`config.mk`:
```
export PLATFORM = ihp-sg13g2
export DESIGN_NAME = spike_window_classifier
export DESIGN_NICKNAME = d
export VERILOG_FILES = /design/src/rtl/snn_pkg.sv /design/src/rtl/sat_counter.sv /design/src/rtl/spike_window_classifier.sv
export SDC_FILE = /design/constraint.sdc
export NUM_CORES = 1
export LEC_CHECK = 0
export ABC_AREA = 1
export BUFFER_PORTS_ARGS = -buffer_cell sg13g2_buf_1
export CORE_MARGIN = 20
export CORE_UTILIZATION = 55
export DETAILED_ROUTE_END_ITERATION = 10
export PLACE_DENSITY = 0.75
export REMOVE_ABC_BUFFERS = 1
export SYNTH_ARGS = -nofsm -noshare
export SYNTH_HDL_FRONTEND = slang
export SYNTH_SLANG_ARGS = --single-unit
```
`constraint.sdc`:
```
create_clock -name clk_i -period 2.5 [get_ports clk_i]
set_clock_uncertainty 0.15 [all_clocks]
set_input_delay 0.25 -clock clk_i [delete_from_list [all_inputs] [get_ports clk_i]]
set_output_delay 0.25 -clock clk_i [all_outputs]
set_load 0.05 [all_outputs]
```
`src/rtl/snn_pkg.sv`:
```
// Shared definitions for the spike window readout stage: FSM states,
// default sizing and the saturation ceiling helper.
package snn_pkg;

  typedef enum logic [1:0] {
    IDLE,
    INTEGRATE,
    SCAN,
    REPORT
  } state_t;

  localparam int DEF_NUM_CH = 10;
  localparam int DEF_CNT_W  = 8;
  localparam int DEF_WIN_W  = 16;

  // Largest value a width-w unsigned counter can hold before saturating.
  function automatic logic [63:0] sat_max(input int unsigned w);
    return (64'd1 << w) - 64'd1;
  endfunction

endpackage

```
`src/rtl/sat_counter.sv`:
```
// Per-channel spike counter that clears on request and sticks at its
// maximum value instead of wrapping.
module sat_counter
  import snn_pkg::*;
#(
  parameter int CNT_W = DEF_CNT_W
) (
  input  logic             clk,
  input  logic             rst,
  input  logic             clear,
  input  logic             inc,
  output logic [CNT_W-1:0] count
);

  localparam logic [CNT_W-1:0] MAX_CNT = CNT_W'(sat_max(CNT_W));

  // Clear has priority over counting; once at the ceiling further spikes are dropped.
  always_ff @(posedge clk) begin
    if (rst || clear) begin
      count <= '0;
    end else if (inc && (count != MAX_CNT)) begin
      count <= count + 1'b1;
    end
  end

endmodule

```
`src/rtl/spike_window_classifier.sv`:
```
// Readout stage: integrates output-layer spikes per channel over a
// programmable window, then scans the counts once to pick the winning
// class, reporting its index, count and whether another channel tied it.
module spike_window_classifier
  import snn_pkg::*;
#(
  parameter  int NUM_CH = DEF_NUM_CH,
  parameter  int CNT_W  = DEF_CNT_W,
  parameter  int WIN_W  = DEF_WIN_W,
  localparam int IDX_W  = $clog2(NUM_CH)
) (
  input  logic              clk_i,
  input  logic              rst_i,
  input  logic              start_i,
  input  logic [WIN_W-1:0]  win_len_i,
  input  logic              en_i,
  input  logic [NUM_CH-1:0] spike_i,
  output logic              busy_o,
  output logic              done_o,
  output logic              valid_o,
  output logic [IDX_W-1:0]  winner_o,
  output logic [CNT_W-1:0]  winner_count_o,
  output logic              tie_o,
  input  logic [IDX_W-1:0]  rd_sel_i,
  output logic [CNT_W-1:0]  rd_count_o
);

  state_t             state;
  logic [WIN_W-1:0]   win_cnt;
  logic [IDX_W-1:0]   scan_idx;
  logic [IDX_W-1:0]   best_idx;
  logic [CNT_W-1:0]   best_cnt;
  logic               best_tie;
  logic [CNT_W-1:0]   scan_cnt;
  logic [CNT_W-1:0]   counts [NUM_CH];
  logic [NUM_CH-1:0]  count_inc;
  logic               start_ok;

  assign start_ok  = (state == IDLE) && start_i;
  assign count_inc = ((state == INTEGRATE) && en_i) ? spike_i : '0;

  for (genvar g = 0; g < NUM_CH; g++) begin : g_cnt
    sat_counter #(.CNT_W(CNT_W)) u_cnt (
      .clk   (clk_i),
      .rst   (rst_i),
      .clear (start_ok),
      .inc   (count_inc[g]),
      .count (counts[g])
    );
  end

  // Select the channel currently under scan; a loop compare avoids out-of-range indexing.
  always_comb begin
    scan_cnt = '0;
    for (int c = 0; c < NUM_CH; c++) begin
      if (scan_idx == IDX_W'(c)) scan_cnt = counts[c];
    end
  end

  // Random-access readback; unused select codes read as zero.
  always_comb begin
    rd_count_o = '0;
    for (int c = 0; c < NUM_CH; c++) begin
      if (rd_sel_i == IDX_W'(c)) rd_count_o = counts[c];
    end
  end

  // Window / scan / report sequencer with all result outputs registered.
  always_ff @(posedge clk_i) begin
    if (rst_i) begin
      state          <= IDLE;
      win_cnt        <= '0;
      scan_idx       <= '0;
      best_idx       <= '0;
      best_cnt       <= '0;
      best_tie       <= 1'b0;
      busy_o         <= 1'b0;
      done_o         <= 1'b0;
      valid_o        <= 1'b0;
      winner_o       <= '0;
      winner_count_o <= '0;
      tie_o          <= 1'b0;
    end else begin
      done_o <= 1'b0;
      case (state)
        IDLE: begin
          if (start_i) begin
            valid_o  <= 1'b0;
            tie_o    <= 1'b0;
            busy_o   <= 1'b1;
            scan_idx <= '0;
            if (win_len_i != '0) begin
              win_cnt <= win_len_i;
              state   <= INTEGRATE;
            end else begin
              state   <= SCAN;
            end
          end else begin
            busy_o <= 1'b0;
          end
        end
        INTEGRATE: begin
          if (en_i) begin
            win_cnt <= win_cnt - 1'b1;
            if (win_cnt == WIN_W'(1)) begin
              scan_idx <= '0;
              state    <= SCAN;
            end
          end
        end
        SCAN: begin
          if (scan_idx == '0) begin
            best_idx <= '0;
            best_cnt <= scan_cnt;
            best_tie <= 1'b0;
          end else if (scan_cnt > best_cnt) begin
            best_idx <= scan_idx;
            best_cnt <= scan_cnt;
            best_tie <= 1'b0;
          end else if (scan_cnt == best_cnt) begin
            best_tie <= 1'b1;
          end
          if (scan_idx == IDX_W'(NUM_CH - 1)) begin
            scan_idx <= '0;
            state    <= REPORT;
          end else begin
            scan_idx <= scan_idx + 1'b1;
          end
        end
        REPORT: begin
          winner_o       <= best_idx;
          winner_count_o <= best_cnt;
          tie_o          <= best_tie;
          done_o         <= 1'b1;
          valid_o        <= 1'b1;
          state          <= IDLE;
        end
        default: state <= IDLE;
      endcase
    end
  end

endmodule
```
==> results of run 1 <==
layer usage:
metal | part of all wire [%] | wire length [um]
Metal2 | 48 | 15000
Metal3 | 44 | 13900
Metal4 | 7.0 | 2170
Metal5 | 0.36 | 113
final cells by class:
type | count | area (um2) | area share (%)
clock buffers | 49 | 1500 | 8.61
clock inverters | 3 | 16.3 | 0.0935
inverters | 148 | 835 | 4.78
multi-input cells | 767 | 6850 | 39.2
flip-flops and latches | 131 | 6420 | 36.8
tie cells | 131 | 951 | 5.44
repair buffers | 106 | 891 | 5.10
cell families (layout without fill, tap and decap cells):
group | after synthesis | after routing | share of synthesized area (%)
other cells | 1 | 131 | 0.0500
compound gates | 163 | 163 | 10.9
xor+xnor | 2 | 2 | 0.200
buf+inv | 183 | 306 | 8.55
flops | 131 | 131 | 44.2
simple gates | 602 | 602 | 36.1
synthesized netlist by cell type (all sizes together):
cell type and n:
nand3 79, or4 1, a21oi 68, o21ai 61, inv 148, a22oi 21, a21o 4, xnor2 2
dfrbpq 131, a221oi 9, nor2b 43, nand2 173, and3 2, buf 35, nand3b 3, nor3 92
tiehi 1, nor2 170, nor4 13, nand4 13, or2 2, and2 9, nand2b 2
registers in the layout, summed over array words and instances, names as in the netlist:
signal,count
best_cnt,8
best_idx,4
best_tie,1
busy_o,1
done_o,1
g_cnt.u_cnt.count,80
scan_idx,4
state,2
tie_o,1
valid_o,1
win_cnt,16
winner_count_o,8
winner_o,4
per-stage QoR:
step           instance area, um2  cells  setup slack (ns)  power, mW
6_report                    17500   1335             0.181       6.63
5_1_grt                     17500   1335            0.0214       6.87
4_1_cts                     17500   1335             0.126       6.65
3_5_place_dp                15700   1271             0.122       3.96
3_3_place_gp                15700   1271             0.191       3.95
2_1_floorplan               15100   1177             0.581       3.73
tightest hold or removal path: stages:
cell and delay [ns]:
buf_1 0.05, nor2b_2 0.09, a21oi_1 0.08, nor3_1 0.04
power breakdown:
group          internal, mW  switching (mW)
Clock                  1.90           0.771
Sequential             3.05          0.0755
Combinational         0.290           0.554
worst max path at each step:
stage                  end
2_1_floorplan  best_cnt[0]
3_3_place_gp   best_cnt[6]
3_5_place_dp   best_cnt[0]
4_1_cts        best_cnt[0]
5_1_grt        best_cnt[0]
6_report       best_cnt[0]
what timing repair did:
| item | in CTS | in global routing |
|---|---|---|
| gates resized for setup | 0 | 2 |
| hold buffers | 12 | 0 |
| setup endpoints to repair | 0 | 6 |
| endpoints found under the hold margin | 12 | 0 |
==> flow_metrics.py, run 1 <==
metrics = {
    "cts": {
        "cts_made_buffers": 49,
        "cts.sinks": 131,
        "clk_pin_slew_ns": 0.02,
        "ctsRootBufferMaster": "buf_8",
        "cts_setup_buffers": 0,
        "cts-htree-levels": 5,
        "clkLatencyLatePin_ns": 0.37,
        "cts_buffer_depth": 3,
        "cts_tree": "built",
    },
    "timing": {
        "fin_crit_sh_pct": 92.7,
        "min_period_ns": 2.32,
        "tightest_slew_ns": 0.362,
        "relSlewSlack_pct": 85.6,
        "fin_setup_tns_ns": 0,
        "fanout_violations": 1,
        "fmax_ghz": 0.431,
        "drv_slew": 0,
        "hold_viol": 0,
        "worst_hold_slack_ns": 0.0217,
        "grt_setup_unrepaired": "no",
        "setup_viol": 0,
    },
    "pwr": {
        "power_leakage_nw": 594,
        "max-vdd-ir-drop_uv": 6610,
        "power.density_mw_per_mm2": 380,
    },
    "status": {
        "violations": "max-fanout violations",
        "outcome": "finished, violations left",
    },
    "yosys": {
        "synth_area_leaders": "dfrbpq_1, nor2_1, nand2_1",
        "ys_seq_area_share_pct": 44.2,
        "synth_top_area_share_pct": 44.2,
        "synth.yosys.warnings": 1,
        "yosys.area.top_type": "dfrbpq_1",
        "ys_types": 35,
        "syn_inst": 1082,
        "ys_seq_elements": 131,
        "syn_area_mm2": 0.0145,
        "syn_avg_cell_area_um2": 13.4,
    },
    "final_layout": {
        "final_cell_mix": "nor2_1, nand2_1, inv_1, dfrbpq_1, tiehi",
        "layout_commonest_cell": "nor2_1",
        "antenna_cells": 0,
        "syn2layout_area_growth_pct": 20.3,
        "layout-drive-gt1-share_pct": 10.4,
        "fillCellCount": 1365,
        "post-route-util_pct": 67.8,
        "num-nets-final": 1368,
    },
    "global_routing": {
        "track_usage_pct": 10.2,
        "groute.layer.metal4.usage_pct": 0.622,
        "grt_first_pass_wirelength_um": 48500,
        "grt-ovfl-total": 0,
        "grt_use_metal3_pct": 16.2,
        "grt_start_max_net_pins": 17,
        "grt-busiest-layer": "Metal2",
        "gr-usage-metal2_pct": 24.8,
        "grt_pass1_vias": 7537,
        "antenna_found_initial": 0,
    },
    "routing": {
        "route.detailed.drc": 0,
        "vias_per_cell": 5.86,
        "first_pass_iters": 5,
        "post_drt_wl_per_cell_um": 23.4,
        "routed-via-count": 7829,
        "postRouteWirelength_um": 31200,
        "ant_nets": 0,
        "drt_iter0_markers": 501,
    },
    "setup_path": {
        "cp_slowest_stage_delay_ns": 0.24,
        "cp_common_cell": "nand2_2",
        "end_kind": "flop",
        "path_buf_inv": 3,
        "crit_type": "reg -> reg",
        "crit_path_start_kind": "flop",
        "r2r_slack_ns": 0.18,
        "worstPathRequired_ns": 2.60,
        "rr_startpoint": "scan_idx[1]",
        "critPathMaxFanout": 8,
        "cp.arrival_ns": 2.42,
        "path_delay_family": "simple AND/OR/NAND/NOR gates",
        "timing.rr.end": "best_cnt[0]",
        "worstSetupStartpoint": "scan_idx[1]",
        "worst-path-stages": 17,
        "rr_worst_depth": 17,
        "slowest_stage": "dfrbpq_1",
        "worstPathCellList": "inv_1 > nor2_2 > buf_2 > nand2_2 > o21ai_1 > nor3_2 > and2_1 > nand2_2 > nand2_1 > nor3_2 > nand3_1 > nand2_2 > nand2_2 > nand2_2 > buf_2 > nand2_1 > nor2b_1",
    },
    "floorplanning": {
        "rows": 42,
        "die_h_um": 202,
        "ioPinCount": 58,
        "dieArea_mm2": 0.0410,
        "start_util_pct": 56.3,
        "taps": 0,
        "coreArea_mm2": 0.0258,
        "die-width_um": 202,
    },
    "place": {
        "hpwl_um": 24500,
        "port_buffers": 57,
        "place_congestion": 0.552,
    },
    "worst_hold_path": {
        "hold_path_depth": 4,
        "min_from": "spike_i[5]",
        "hold_class": "in -> reg",
        "min_to": "g_cnt[5].u_cnt.count[0]",
    },
    "run": {
        "maxCapViolations": 0,
    },
}
(Power assumes the default switching activity.)
==> inputs of run 2 (changes only) <==
- PLACE_DENSITY: 0.75 -> not set
- PLACE_DENSITY_LB_ADDON: not set -> 0.15
==> flow_metrics.py, run 2 (synthesis results as in run 1) <==
metrics = {
    "floorplanning": {
        "die_h_um": 202,
        "die-width_um": 202,
        "dieArea_mm2": 0.0410,
        "rows": 42,
        "start_util_pct": 56.3,
        "taps": 0,
        "ioPinCount": 58,
        "coreArea_mm2": 0.0258,
    },
    "setup_path": {
        "r2r_slack_ns": 0.22,
        "cp-endpoint": "best_cnt[7]",
        "critPathMaxFanout": 8,
        "path_delay_family": "simple AND/OR/NAND/NOR gates",
        "timing.rr.end": "best_cnt[7]",
        "slowest_stage": "dfrbpq_1",
        "crit_path_start_kind": "flop",
        "end_kind": "flop",
        "worstSetupStartpoint": "scan_idx[2]",
        "rr_startpoint": "scan_idx[2]",
        "worstPathRequired_ns": 2.61,
        "path_buf_inv": 4,
        "worst-path-stages": 18,
        "cp.arrival_ns": 2.39,
        "worstPathCellList": "nor2_2 > buf_1 > nand2_1 > inv_2 > nand2_1 > nand3_1 > nor3_2 > nand2_2 > inv_1 > o21ai_1 > nor4_2 > nand3_1 > nand2_2 > nand2_2 > nand2_2 > buf_2 > nand2_2 > nor2b_2",
        "rr_worst_depth": 18,
        "crit_type": "reg -> reg",
        "cp_slowest_stage_delay_ns": 0.26,
        "cp_common_cell": "nand2_2",
    },
    "timing": {
        "fin_crit_sh_pct": 91.0,
        "fmax_ghz": 0.439,
        "worst_hold_slack_ns": 0.0253,
        "tightest_slew_ns": 0.356,
        "drv_slew": 0,
        "hold_viol": 0,
        "grt_setup_unrepaired": "no",
        "fin_setup_tns_ns": 0,
        "setup_viol": 0,
        "fin_ws_ns": 0.224,
        "relSlewSlack_pct": 85.8,
        "min_period_ns": 2.28,
        "fanout_violations": 1,
    },
    "cts": {
        "cts_setup_buffers": 0,
        "cts_tree": "built",
        "cts_buffer_depth": 3,
        "ctsRootBufferMaster": "buf_8",
        "clkLatencyLatePin_ns": 0.38,
        "clk_pin_slew_ns": 0.03,
        "cts-htree-levels": 5,
        "cts.sinks": 131,
        "cts_made_buffers": 49,
    },
    "pwr": {
        "max-vdd-ir-drop_uv": 14800,
        "power_mw": 6.64,
        "internal-power_mw": 5.24,
        "p_seq_share_pct": 47.0,
        "power_leakage_nw": 604,
        "switchingPower_mw": 1.40,
        "p_comb_share_pct": 12.8,
        "p_clk_share_pct": 40.2,
        "power.density_mw_per_mm2": 379,
        "swShare_pct": 21.2,
    },
    "status": {
        "violations": "max-fanout violations",
        "outcome": "finished, violations left",
    },
    "global_routing": {
        "grt_pass1_vias": 7604,
        "antenna_found_initial": 0,
        "grt_start_max_net_pins": 17,
        "grt-ovfl-total": 0,
        "grt_first_pass_wirelength_um": 48900,
        "track_usage_pct": 10.3,
    },
    "final_layout": {
        "fillCellCount": 1326,
        "multiInputGateArea_mm2": 0.00685,
        "top_regs": "g_cnt.u_cnt.count x80, win_cnt x16",
        "regArea_mm2": 0.00642,
        "antenna_cells": 0,
        "final_cell_mix": "nor2_1, nand2_1, inv_1, dfrbpq_1, tiehi",
        "syn2layout_area_growth_pct": 20.6,
        "num-nets-final": 1371,
        "layout_commonest_cell": "nor2_1",
        "top_register": "g_cnt.u_cnt.count",
        "largest_reg_flops": 80,
        "layout-drive-gt1-share_pct": 9.94,
    },
    "routing": {
        "route.detailed.drc": 0,
        "routed-via-count": 7765,
        "vias_per_cell": 5.80,
        "drt_iter0_markers": 507,
        "ant_nets": 0,
        "postRouteWirelength_um": 31200,
        "first_pass_iters": 5,
        "post_drt_wl_per_cell_um": 23.3,
    },
    "place": {
        "place_congestion": 0.551,
        "post-place-ws_ns": 0.203,
        "port_buffers": 57,
        "hpwl_um": 24300,
    },
    "worst_hold_path": {
        "hold_class": "in -> reg",
    },
    "run": {
        "maxCapViolations": 0,
    },
}
-- run 2: worst min-delay path by stage --
stage	startpoint	end	slack (ns)	cells after the start
after CTS	spike_i[8]	g_cnt[8].u_cnt.count[7]	0.0007	5
after detailed placement	win_cnt[7]	win_cnt[7]	0.14	2
final	spike_i[0]	g_cnt[0].u_cnt.count[6]	0.03	4
after global placement	win_cnt[7]	win_cnt[7]	0.13	2
after floorplan	win_cnt[7]	win_cnt[7]	0.12	2
after global routing	spike_i[4]	g_cnt[4].u_cnt.count[0]	0.008	4
-- run 2: layer usage --
metal | routed length, um | vias to the layer above | global-route usage, %
Metal2 | 14800 | 3387 | 24.7
Metal5 | 198 | - | 0.126
Metal3 | 14000 | 317 | 16.6
Metal4 | 2200 | 16 | 0.440
Metal1 | - | 4045 | -
-- run 2: tightest hold or removal path: stages --
cell     delay, ns
buf_1         0.05
nor2b_2       0.09
a21oi_1       0.08
nor3_1        0.04
-- run 2: power groups by stage --
stage / registers, mW / clock network (mW) / logic, mW
floorplan: 3.16 / 0 / 0.569
global placement: 3.14 / 0 / 0.805
detailed placement: 3.14 / 0 / 0.814
CTS: 3.12 / 2.70 / 0.840
global route: 3.13 / 2.81 / 0.948
finish: 3.12 / 2.67 / 0.851
-- run 2: final cells by class --
class                   instances  area share [%]
clock buffers                  49            8.60
clock inverters                 3          0.0933
inverters                     148            4.77
multi-input cells             767            39.1
flip-flops and latches        131            36.7
tie cells                     131            5.43
repair buffers                109            5.31
-- run 2: repair_timing --
| item | CTS | global route |
|---|---|---|
| endpoints found under the hold margin | 13 | 3 |
| hold buffers | 13 | 2 |
| setup endpoints to repair | 0 | 7 |
| resized for setup | 0 | 1 |
-- run 2: per-stage QoR --
stage | util, % | std cells | cell area [um2]
after floorplan | - | 1177 | 15100
after global placement | 61.1 | 1271 | 15700
after detailed placement | 61.1 | 1271 | 15700
after CTS | 67.8 | 1336 | 17500
after global routing | 67.9 | 1338 | 17500
final | 67.9 | 1338 | 17500
==> inputs of run 3 (changes only) <==
- RECOVER_POWER: not set -> 25
- clock period: 2.5 -> 2.8 ns (I/O delays scaled with it)
==> flow_metrics.py, run 3 (synthesis results as in run 1) <==
metrics = {
    "status": {
        "outcome": "finished, violations left",
        "violations": "max-fanout violations",
    },
    "timing": {
        "tightest_slew_ns": 0.379,
        "fin_crit_sh_pct": 86.2,
        "grt_setup_unrepaired": "no",
        "fin_setup_tns_ns": 0,
        "relSlewSlack_pct": 84.9,
        "min_period_ns": 2.41,
        "hold_viol": 0,
        "setup_viol": 0,
        "fanout_violations": 1,
        "fmax_ghz": 0.414,
        "drv_slew": 0,
    },
    "pwr": {
        "power_mw": 5.93,
        "power_leakage_nw": 600,
        "p_seq_share_pct": 47.0,
        "internal-power_mw": 4.67,
        "power.density_mw_per_mm2": 341,
        "p_comb_share_pct": 12.7,
        "switchingPower_mw": 1.26,
        "max-vdd-ir-drop_uv": 10300,
        "swShare_pct": 21.3,
        "p_clk_share_pct": 40.3,
    },
    "floorplanning": {
        "start_util_pct": 56.3,
        "dieArea_mm2": 0.0410,
        "taps": 0,
        "ioPinCount": 58,
        "coreArea_mm2": 0.0258,
        "rows": 42,
        "die-width_um": 202,
        "die_h_um": 202,
    },
    "setup_path": {
        "critPathMaxFanout": 7,
        "rr_worst_depth": 16,
        "cp-endpoint": "best_cnt[7]",
        "crit_type": "reg -> reg",
        "end_kind": "flop",
        "path_delay_family": "simple AND/OR/NAND/NOR gates",
        "cp.arrival_ns": 2.52,
        "worst-path-stages": 16,
        "r2r_slack_ns": 0.39,
        "cp_common_cell": "nand2_2",
        "slowest_stage": "dfrbpq_1",
        "timing.rr.end": "best_cnt[7]",
        "worstPathCellList": "inv_4 > nor2_2 > buf_1 > nand2_1 > o21ai_1 > nor3_2 > nand2_1 > xnor2_1 > nor3_2 > nand3_1 > nand2_2 > nand2_2 > nand2_2 > buf_1 > nand2_2 > nor2b_2",
        "path_buf_inv": 3,
        "cp_slowest_stage_delay_ns": 0.27,
        "worstPathRequired_ns": 2.91,
        "worstSetupStartpoint": "scan_idx[0]",
        "crit_path_start_kind": "flop",
        "rr_startpoint": "scan_idx[0]",
    },
    "global_routing": {
        "grt_start_max_net_pins": 17,
        "track_usage_pct": 10.3,
        "grt_pass1_vias": 7549,
        "antenna_found_initial": 0,
        "grt-ovfl-total": 0,
        "grt_first_pass_wirelength_um": 48700,
    },
    "final_layout": {
        "largest_reg_flops": 80,
        "layout_commonest_cell": "nor2_1",
        "num-nets-final": 1364,
        "top_regs": "g_cnt.u_cnt.count x80, win_cnt x16",
        "top_register": "g_cnt.u_cnt.count",
        "fillCellCount": 1365,
        "final_cell_mix": "nor2_1, nand2_1, inv_1, dfrbpq_1, tiehi",
        "syn2layout_area_growth_pct": 19.7,
        "layout-drive-gt1-share_pct": 9.77,
        "antenna_cells": 0,
    },
    "cts": {
        "ctsRootBufferMaster": "buf_8",
        "clk_pin_slew_ns": 0.02,
        "cts_buffer_depth": 3,
        "cts_resized": 0,
        "cts-htree-levels": 5,
        "cts_made_buffers": 49,
        "ctsHoldBuffers": 6,
        "cts_setup_buffers": 0,
        "clkLatencyLatePin_ns": 0.38,
        "cts_tree": "built",
        "cts.sinks": 131,
    },
    "routing": {
        "post_drt_wl_per_cell_um": 23.4,
        "postRouteWirelength_um": 31200,
        "metal4_wirelength_um": 2260,
        "vias_per_cell": 5.82,
        "route.detailed.drc": 0,
        "wl_metal3_um": 13900,
        "first_pass_iters": 5,
        "ant_nets": 0,
        "drt_iter0_markers": 577,
        "metal2_length_um": 14900,
        "routed-via-count": 7746,
    },
    "place": {
        "place_congestion": 0.534,
        "hpwl_um": 24500,
        "port_buffers": 57,
    },
    "run": {
        "maxCapViolations": 0,
    },
    "worst_hold_path": {
        "hold_class": "in -> reg",
    },
}
[run 3: changes by cell type in the layout (fill, tap and decap cells not counted)]
cell,change
buf_1,+1
inv_2,-1
nand2_1,+1
inv_1,+1
dlygate4sd3_1,-7
nand2_2,-1
buf_2,-1
[run 3: routing by layer]
metal   share of wire (%)  GRT usage [%]
Metal2                 48           25.2
Metal3                 44           16.5
Metal4                7.2          0.290
Metal5               0.49         0.0337
[run 3: worst min path at each step]
stage,from,endpoint,slack [ns],depth (start not counted)
finish,win_len_i[6],win_cnt[6],0.04,3
global route,spike_i[6],g_cnt[6].u_cnt.count[0],0.01,4
CTS,win_len_i[15],win_cnt[15],0.003,3
detailed placement,g_cnt[5].u_cnt.count[0],g_cnt[5].u_cnt.count[0],0.14,2
global placement,win_cnt[7],win_cnt[7],0.13,2
floorplan,win_cnt[7],win_cnt[7],0.12,2
[run 3: per-stage QoR]
step	hold slack (ns)	area, um2	std cells	setup WS [ns]	utilization (%)
6_report	0.0364	17400	1331	0.387	67.5
3_3_place_gp	0.131	15700	1271	0.570	61.1
2_1_floorplan	0.118	15100	1177	0.881	-
4_1_cts	0.00282	17400	1329	0.493	67.4
3_5_place_dp	0.142	15700	1271	0.488	61.1
5_1_grt	0.0134	17400	1331	0.226	67.5
[run 3: cell type report]
type,instances,area [um2],share of cell area [%]
clock inverters,3,16.3,0.0940
inverters,148,833,4.79
flip-flops and latches,131,6420,36.9
clock buffers,49,1500,8.66
tie cells,131,951,5.47
repair buffers,102,813,4.68
multi-input cells,767,6840,39.4
[run 3: power by group through the flow]
stage                     combinational (mW)  clock [mW]  sequential [mW]
after detailed placement               0.736           0             2.80
after CTS                              0.745        2.41             2.79
after floorplan                        0.508           0             2.82
after global placement                 0.721           0             2.80
final                                  0.752        2.39             2.79
after global routing                   0.843        2.51             2.80
[run 3: worst min-delay path: stages]
cell,delay [ns]
buf_1,0.06
o21ai_1,0.09
a221oi_1,0.07
